--- src/rtl/hash160_stream_host.sv ---
// hash160_stream_host: host-side driver for a byte-serial Hash160 core.
// Accepts a 512-bit block, streams START_BYTE plus 64 data bytes on o_text,
// then gathers five 32-bit answer words into a 160-bit digest for upstream.
// Optional abort watchdog on WAIT/COLLECT is enabled with `define HASH160_TIMEOUT_EN.
// The hash core must share rst_n with this block: it captures once per reset.
module hash160_stream_host #(
  parameter logic [7:0]  START_BYTE     = 8'hA5,
  parameter int unsigned TIMEOUT_CYCLES = 4095
) (
  input  logic         clk,
  input  logic         rst_n,
  input  logic [511:0] i_block,
  input  logic         i_block_valid,
  output logic         o_block_ready,
  output logic [7:0]   o_text,
  input  logic         i_valid,
  input  logic [31:0]  i_answer,
  output logic [159:0] o_digest,
  output logic         o_digest_valid,
  input  logic         i_digest_ready,
  output logic         o_busy,
  output logic         o_timeout
);

  localparam int unsigned BYTE_CNT_W = 6;
  localparam int unsigned WORD_CNT_W = 3;
  localparam logic [BYTE_CNT_W-1:0] LAST_BYTE = BYTE_CNT_W'(63);
  localparam logic [WORD_CNT_W-1:0] LAST_WORD = WORD_CNT_W'(4);

  typedef enum logic [2:0] {
    S_IDLE,
    S_HEADER,
    S_SEND,
    S_WAIT,
    S_COLLECT,
    S_DONE
  } state_e;

  state_e                  state_q;
  logic [511:0]            shreg_q;
  logic [BYTE_CNT_W-1:0]   byte_cnt_q;
  logic [WORD_CNT_W-1:0]   word_cnt_q;
  logic [7:0]              text_q;
  logic [159:0]            digest_q;
  logic                    digest_valid_q;
  logic                    block_ready_q;
  logic                    busy_q;

`ifdef HASH160_TIMEOUT_EN
  localparam int unsigned TMO_W = 12;
  localparam logic [TMO_W-1:0] TMO_LAST = TMO_W'(TIMEOUT_CYCLES - 1);
  logic [TMO_W-1:0] tmo_cnt_q;
  logic             timeout_q;
`else
  logic unused_tmo_param;
  assign unused_tmo_param = ^12'(TIMEOUT_CYCLES);
`endif

  // Control FSM with registered outputs; counters and shift register update here.
  always_ff @(posedge clk or negedge rst_n) begin
    if (!rst_n) begin
      state_q        <= S_IDLE;
      shreg_q        <= '0;
      byte_cnt_q     <= '0;
      word_cnt_q     <= '0;
      text_q         <= '0;
      digest_q       <= '0;
      digest_valid_q <= 1'b0;
      block_ready_q  <= 1'b0;
      busy_q         <= 1'b0;
`ifdef HASH160_TIMEOUT_EN
      tmo_cnt_q      <= '0;
      timeout_q      <= 1'b0;
`endif
    end else begin
`ifdef HASH160_TIMEOUT_EN
      timeout_q <= 1'b0;
`endif
      case (state_q)
        S_IDLE: begin
          text_q <= '0;
          if (block_ready_q && i_block_valid) begin
            shreg_q       <= i_block;
            digest_q      <= '0;
            byte_cnt_q    <= '0;
            word_cnt_q    <= '0;
            block_ready_q <= 1'b0;
            busy_q        <= 1'b1;
            state_q       <= S_HEADER;
          end else begin
            block_ready_q <= 1'b1;
          end
        end

        S_HEADER: begin
          text_q     <= START_BYTE;
          byte_cnt_q <= '0;
          state_q    <= S_SEND;
        end

        S_SEND: begin
          text_q  <= shreg_q[511:504];
          shreg_q <= {shreg_q[503:0], 8'h00};
          if (byte_cnt_q == LAST_BYTE) begin
            byte_cnt_q <= '0;
            state_q    <= S_WAIT;
`ifdef HASH160_TIMEOUT_EN
            tmo_cnt_q  <= '0;
`endif
          end else begin
            byte_cnt_q <= byte_cnt_q + BYTE_CNT_W'(1);
          end
        end

        S_WAIT, S_COLLECT: begin
          text_q <= '0;
`ifdef HASH160_TIMEOUT_EN
          tmo_cnt_q <= tmo_cnt_q + TMO_W'(1);
          if (tmo_cnt_q == TMO_LAST) begin
            timeout_q     <= 1'b1;
            digest_q      <= '0;
            word_cnt_q    <= '0;
            busy_q        <= 1'b0;
            block_ready_q <= 1'b1;
            state_q       <= S_IDLE;
          end else
`endif
          if (i_valid) begin
            digest_q[159 - 32*int'(word_cnt_q) -: 32] <= i_answer;
            word_cnt_q <= word_cnt_q + WORD_CNT_W'(1);
            if (word_cnt_q == LAST_WORD) begin
              digest_valid_q <= 1'b1;
              state_q        <= S_DONE;
            end else begin
              state_q        <= S_COLLECT;
            end
          end
        end

        S_DONE: begin
          text_q <= '0;
          if (i_digest_ready) begin
            digest_valid_q <= 1'b0;
            word_cnt_q     <= '0;
            busy_q         <= 1'b0;
            block_ready_q  <= 1'b1;
            state_q        <= S_IDLE;
          end
        end

        default: begin
          state_q <= S_IDLE;
        end
      endcase
    end
  end

  assign o_block_ready  = block_ready_q;
  assign o_text         = text_q;
  assign o_digest       = digest_q;
  assign o_digest_valid = digest_valid_q;
  assign o_busy         = busy_q;
`ifdef HASH160_TIMEOUT_EN
  assign o_timeout      = timeout_q;
`else
  assign o_timeout      = 1'b0;
`endif

endmodule
--- config.mk ---
export PLATFORM = asap7
export DESIGN_NAME = hash160_stream_host
export DESIGN_NICKNAME = d
export VERILOG_FILES = /design/src/rtl/hash160_stream_host.sv
export SDC_FILE = /design/constraint.sdc
export NUM_CORES = 2
export LEC_CHECK = 0
export ABC_AREA = 1
export BUFFER_PORTS_ARGS = -buffer_cell BUFx2_ASAP7_75t_R
export CORE_MARGIN = 1
export CORE_UTILIZATION = 50
export CORNER = TC
export CTS_BUF_LIST = BUFx8_ASAP7_75t_R
export DETAILED_ROUTE_END_ITERATION = 12
export PLACE_DENSITY = 0.74
export SLEW_MARGIN = 20
export SYNTH_ARGS = -nofsm -noshare
export SYNTH_HDL_FRONTEND = slang
export SYNTH_SLANG_ARGS = --single-unit
--- constraint.sdc ---
# times in ps, capacitances in fF
create_clock -name clk -period 480 [get_ports clk]
set_input_delay 48 -clock clk [delete_from_list [all_inputs] [get_ports clk]]
set_output_delay 48 -clock clk [all_outputs]
set_load 2 [all_outputs]
### Word-level counts from Yosys, hierarchy flattened

Cells that the tools add are included.

| word-level totals | value |
|---|---|
| bits in registers | 695 |
| bits in latches | 0 |
| bits in writable memories | 0 |
| ROM bits | 0 |
| input port bits | 549 |
| output and inout port bits | 172 |
| word-level logic and storage cells | 74 |
| memories kept | 0 |

| operators by class | value |
|---|---|
| add/subtract/negate cells | 4 |
| $mul | 0 |
| div/mod/pow operators | 0 |
| $lt $le $gt $ge | 0 |
| eq/ne operators | 12 |
| shifts and indexed selects | 2 |
| multiplexer cells | 28 |
| bitwise logic cells | 0 |
| reductions and logical operators | 19 |

Operator list:

| cell | count |
|---|---|
| 512-bit case mux with 2 select lines | 1 |
| 512-bit 2-to-1 mux | 1 |
| 160-bit 2-to-1 mux | 2 |
| 160-bit case mux with 2 select lines | 1 |
| 32-bit by 33-bit variable shift with 191-bit output (first input constant) | 1 |
| 32-bit by 33-bit variable part select with 191-bit output | 1 |
| 160-bit bitwise mux | 1 |
| 9-bit negation with 33-bit output | 1 |
| 8-bit case mux with 3 select lines | 1 |
| 3-bit 2-to-1 mux | 6 |
| 6-bit case mux with 3 select lines | 1 |
| 3-bit case mux with 5 select lines | 1 |
| 6-bit 2-to-1 mux | 2 |
| 4-bit AND reduction | 3 |
| 2-bit != test (second input constant) | 5 |
| 3-bit equality test (second input constant) | 3 |
| 3-bit case mux with 3 select lines | 1 |
| 3-bit nonzero test | 3 |
| 8-bit by 8-bit subtractor with 9-bit output (first input constant) | 1 |
| 2-bit nonzero test | 4 |
| 1-bit 2-to-1 mux | 7 |
| 6-bit by 1-bit adder with 6-bit output (second input constant) | 1 |
| 3-bit by 2-bit equality test with 1-bit output (second input constant) | 2 |
| 6-bit equality test (second input constant) | 1 |
| 9 further kinds | 14 |

### Logic depth before layout (Yosys ltp)

| depth | value |
|---|---|
| depth after elaboration | 6 |
| mapped depth | 10 |
| depth with buffers taken out | 8 |

### Least setup slack after synthesis

No wires, ideal clock.

| timing path | value |
|---|---|
| path kind | reg2reg |
| start point | reg state_q[1] |
| end point | reg digest_q[76], in the netlist o_digest[76] |
| library setup time | 28.3 ps |
| arrival | 295.8 ps |
| required time | 451.7 ps |
| setup slack | 155.9 ps |
| stages on the path, launching flop included | 10 |
| path buffers | 2 |
| period minus slack after synthesis | 324.1 ps |
| cells stage by stage | DFFASRHQNx1 > INVx1 > NOR2x2 > NAND2x2 > INVx2 > BUFx3 > AOI21x1 > BUFx6f > NAND2x1 > OAI21x1 |

| between the ends | value |
|---|---|
| longest elaborated chain between the ends | 4 |
| elaborated cells on any way between the ends | 9 |
| those cells by class | eq/ne (4); mux (1); reduce/logical (4) |

Ends and longest elaborated chain:

| item | line | text |
|---|---|---|
| start: declaration | 39 | `state_e state_q;` |
| start signal: assignment | 62 | `state_q <= S_IDLE;` |
| start signal: assignment | 89 | `state_q <= S_HEADER;` |
| start signal: assignment | 98 | `state_q <= S_SEND;` |
| 3-bit by 2-bit equality test with 1-bit output or 3-bit equality test (tied branches) | 79 | `case (state_q)` |
| 2-bit OR reduction | 79 |  |
| 2-bit != test (no source line) or 2-bit nonzero test (tied branches) | n/a |  |
| 3-bit AND reduction (no source line) | n/a |  |
| end signal: indexed assignment | 129 | `digest_q[159 - 32*int'(word_cnt_q) -: 32] <= i_answer;` |
| end: declaration | 44 | `logic [159:0] digest_q;` |

Several ways; a longest one is shown, not always the timed one.
A chain may end at the register's enable or synchronous reset.

### Final worst setup path

| timing path | value |
|---|---|
| start point | reg state_q[1] |
| end point | reg shreg_q[107] |

| between the ends | value |
|---|---|
| longest elaborated chain between the ends | 3 |
| elaborated cells on any way between the ends | 6 |
| those cells by class | eq/ne (2); mux (1); reduce/logical (3) |

Ends and longest elaborated chain:

| item | line | text |
|---|---|---|
| 3-bit by 2-bit equality test with 1-bit output or 3-bit logical NOT (tied branches) | 79 |  |
| 2-bit nonzero test (no source line) or 2-bit != test (tied branches) | n/a |  |
| 2-bit AND reduction (no source line) | n/a |  |
| end signal: assignment | 83 | `shreg_q <= i_block;` |
| end signal: assignment | 103 | `shreg_q <= {shreg_q[503:0], 8'h00};` |
| end: declaration | 40 | `logic [511:0] shreg_q;` |

Several ways; a longest one is shown, not always the timed one.

==> reports/qor.csv <==
stage;metric;value;unit
clock_network;clock_latency;97;ps
route;drtAntennaViolNets;0;
logic_synthesis;ys_ff_latch;695;
clock_network;postCtsResizedCells;0;
route;dr.pass1.iters;4;
global_routing;grt_overflow;0;
timing;setup_viol;0;
power_and_ir_drop;p_sw_share;42.9;%
clock_network;cts_tree;done;
placed_design;dp.cells;5246;
critical_path;crit_buf_inv;3;
floorplan;core;1070;um2
critical_path;r2r_cells;7;
min_path;holdPathStages;5;
route;vias_per_cell;7.15;
run_status;status;finished clean;
power_and_ir_drop;seqPwrFrac;32.7;%
logic_synthesis;ys.flop_type;DFFASRHQNx1;
cells_and_area;register_area;263;um2
cells_and_area;nets;6556;
timing;hold_ws;8.69;ps
timing;finalClockSkew;8.09;ps
clock_network;cts_buffers;85;
critical_path;cp_data_required_time;551;ps
logic_synthesis;yosysSeqAreaShare;48.6;%
power_and_ir_drop;p_leak;0.478;uW
cells_and_area;final_common_cell;BUFx2;
min_path;worstHoldPathType;input port to flop;
placed_design;gp_congestion;0.592;
critical_path;crit_path_end_kind;flop;
global_routing;grt_max_degree;136;
logic_synthesis;syn_inst;3755;
logic_synthesis;synthArstFlopShare;100;%
power_and_ir_drop;power;10100;uW
clock_network;cts_buffer_depth;3;
cells_and_area;area.growth.synth_to_final;31.8;%
logic_synthesis;synth_area_per_cell;0.144;um2
cells_and_area;antennaDiodeCount;0;
critical_path;cp_top_family;buffers and inverters;
cells_and_area;nFillCells;4899;
power_and_ir_drop;p_comb_share;53.6;%
timing;drv_slew;0;
floorplan;die_h;34.9;um
critical_path;cp_slowest_cell;DFFASRHQNx1;
route;drt-wirelength-per-cell;2.36;um
clock_network;clock_sinks;695;
timing;hold_viol;0;
floorplan;ios;721;
route;drcViolationCount;0;
timing;tns;0;ps
critical_path;start_kind;flop;
critical_path;arrival;518;ps
cells_and_area;mostFrequentLayoutCells;1695 x BUFx2, 695 x DFFASRHQNx1, 695 x TIEHIx1, 608 x OAI21x1, 549 x NOR2x1;
power_and_ir_drop;powerDensity;14200;nW/um2
timing;slew_headroom;15.5;%
run;cap_violations;0;
global_routing;grt_pass1_wl;22900;um
placed_design;hpwl;9830;um
clock_network;clk_pin_slew_worst_paths;15;ps
critical_path;crit_chain;BUFx3, NOR2x2, BUFx24, BUFx24, NOR2x1, AO21x1, OAI21x1;
logic_synthesis;synth_area;542;um2
floorplan;rows;121;
route;num_vias;45600;
cells_and_area;multi_input_area;243;um2
cells_and_area;fin_cells;6373;
placed_design;portBuffers;719;
timing;fin_crit;446;ps
clock_network;h-tree-depth;3;
clock_network;cts_root_buf;BUFx8;
logic_synthesis;ys_warn_count;1;
logic_synthesis;synthDistinctLibCells;35;
timing;rsz0062_at_grt;no;
critical_path;crit_path_max_fanout;123;
global_routing;grt_use_total;14.5;%
critical_path;critPathKind;flop to flop;
power_and_ir_drop;switchingPower;4340;uW
power_and_ir_drop;vdd_drop_max;7.81;mV
floorplan;start_util;50.5;%
route;routed_wl;15100;um
global_routing;first_global_vias;41900;
timing;max_freq;2240;MHz
timing;tightest_slew;271;ps
critical_path;slowest_delay;84;ps
critical_path;crit_top_cell;BUFx24;
cells_and_area;finalCoreUtilization;66.5;%
power_and_ir_drop;pwr-share-clk;13.7;%
cells_and_area;layout-drive-gt1-share;32.1;%
route;first_iter_violations;1396;
critical_path;cp.depth;7;
floorplan;fp.dieW;34.9;um
floorplan;die_area;1220;um2
timing;finalCritPeriodShare;93.0;%
power_and_ir_drop;intPower;5780;uW
-- area by class of cell --
| type | instances | area share, % |
|---|---|---|
| inverters | 245 | 1.52 |
| repair buffers | 1801 | 19.3 |
| clock inverters | 47 | 0.371 |
| multi-input cells | 2483 | 34.0 |
| tie cells | 696 | 4.26 |
| flip-flops and latches | 695 | 36.9 |
| well taps | 303 | 1.24 |
| clock buffers | 103 | 2.52 |
-- layer usage --
| metal | GRT usage [%] | routed length, um |
|---|---|---|
| M2 | 33.2 | 4710 |
| M3 | 29.1 | 7370 |
| M4 | 5.05 | 2300 |
| M5 | 4.32 | 684 |
| M6 | 0 | 0 |
| M7 | 0 | 0 |
-- sequential cells by signal, indices dropped and copies added, names as in the netlist --
signal	count
o_block_ready	1
word_cnt_q	3
state_q	3
o_busy	1
shreg_q	512
o_digest_valid	1
o_text	8
byte_cnt_q	6
o_digest	160
-- per-stage QoR --
step	area, um2	worst slack (ps)
floorplan	573	156
global placement	623	94.1
detailed placement	623	91.1
CTS	715	83.5
global route	715	23.1
finish	715	33.5
-- Yosys cell counts, drive strengths merged, types with 4 or more instances --
cell type,instances,share of area (%)
AND2,4,0.065
AND3,6,0.097
AO21,517,8.3
AO22,11,0.27
AO221,4,0.11
AO32,4,0.086
AOI21,4,0.086
BUF,330,4.6
DFFASRHQN,695,49
INV,245,2.0
NAND2,159,2.6
NAND3,35,1.0
NOR2,551,8.9
OA21,4,0.075
OAI21,608,13
OAI22,58,1.6
OR3,501,8.1
OR4,5,0.094
XOR2,4,0.12
-- what timing repair did --
item / CTS / global route
endpoints found under the hold margin: 693 / 0
hold buffers: 977 / 0
setup buffers: 0 / 0
-- worst paths after layout --
kind | start | end | slack [ps]
worst min-delay path | i_block[218] | shreg_q[218] | 9
max in group asynchronous | rst_n | shreg_q[344] | 352
worst max register to register | state_q[1] | shreg_q[107] | 34
worst max-delay path | state_q[1] | shreg_q[107] | 34
worst min register to register | o_digest[98] | o_digest[98] | 56
min in group asynchronous | rst_n | o_digest[21] | 21
-- kinds of logic (layout without fill, tap and decap cells) --
family	count (synthesis)	after routing	share of synthesized area [%]
flip-flops	695	695	48.6
buffers and inverters	575	2196	6.62
XOR/XNOR	5	5	0.148
AO/OA/AOI/OAI	1212	1212	23.7
other	2	696	0.0161
AND/OR/NAND/NOR	1266	1266	21.0
-- power groups by stage --
stage	logic, uW	registers, uW	clock network (uW)
6_report	5420	3310	1390
3_5_place_dp	5210	3320	0
3_3_place_gp	5150	3320	0
2_1_floorplan	4540	3220	0
5_1_grt	5650	3350	1450
4_1_cts	5360	3300	1390
-- worst reg2reg max path: stages, from the launching register on --
cell,delay (ps)
DFFASRHQNx1,84
BUFx3,41
NOR2x2,19
BUFx24,36
BUFx24,112
NOR2x1,87
AO21x1,30
OAI21x1,13
Power figures use the tool's default switching activity.
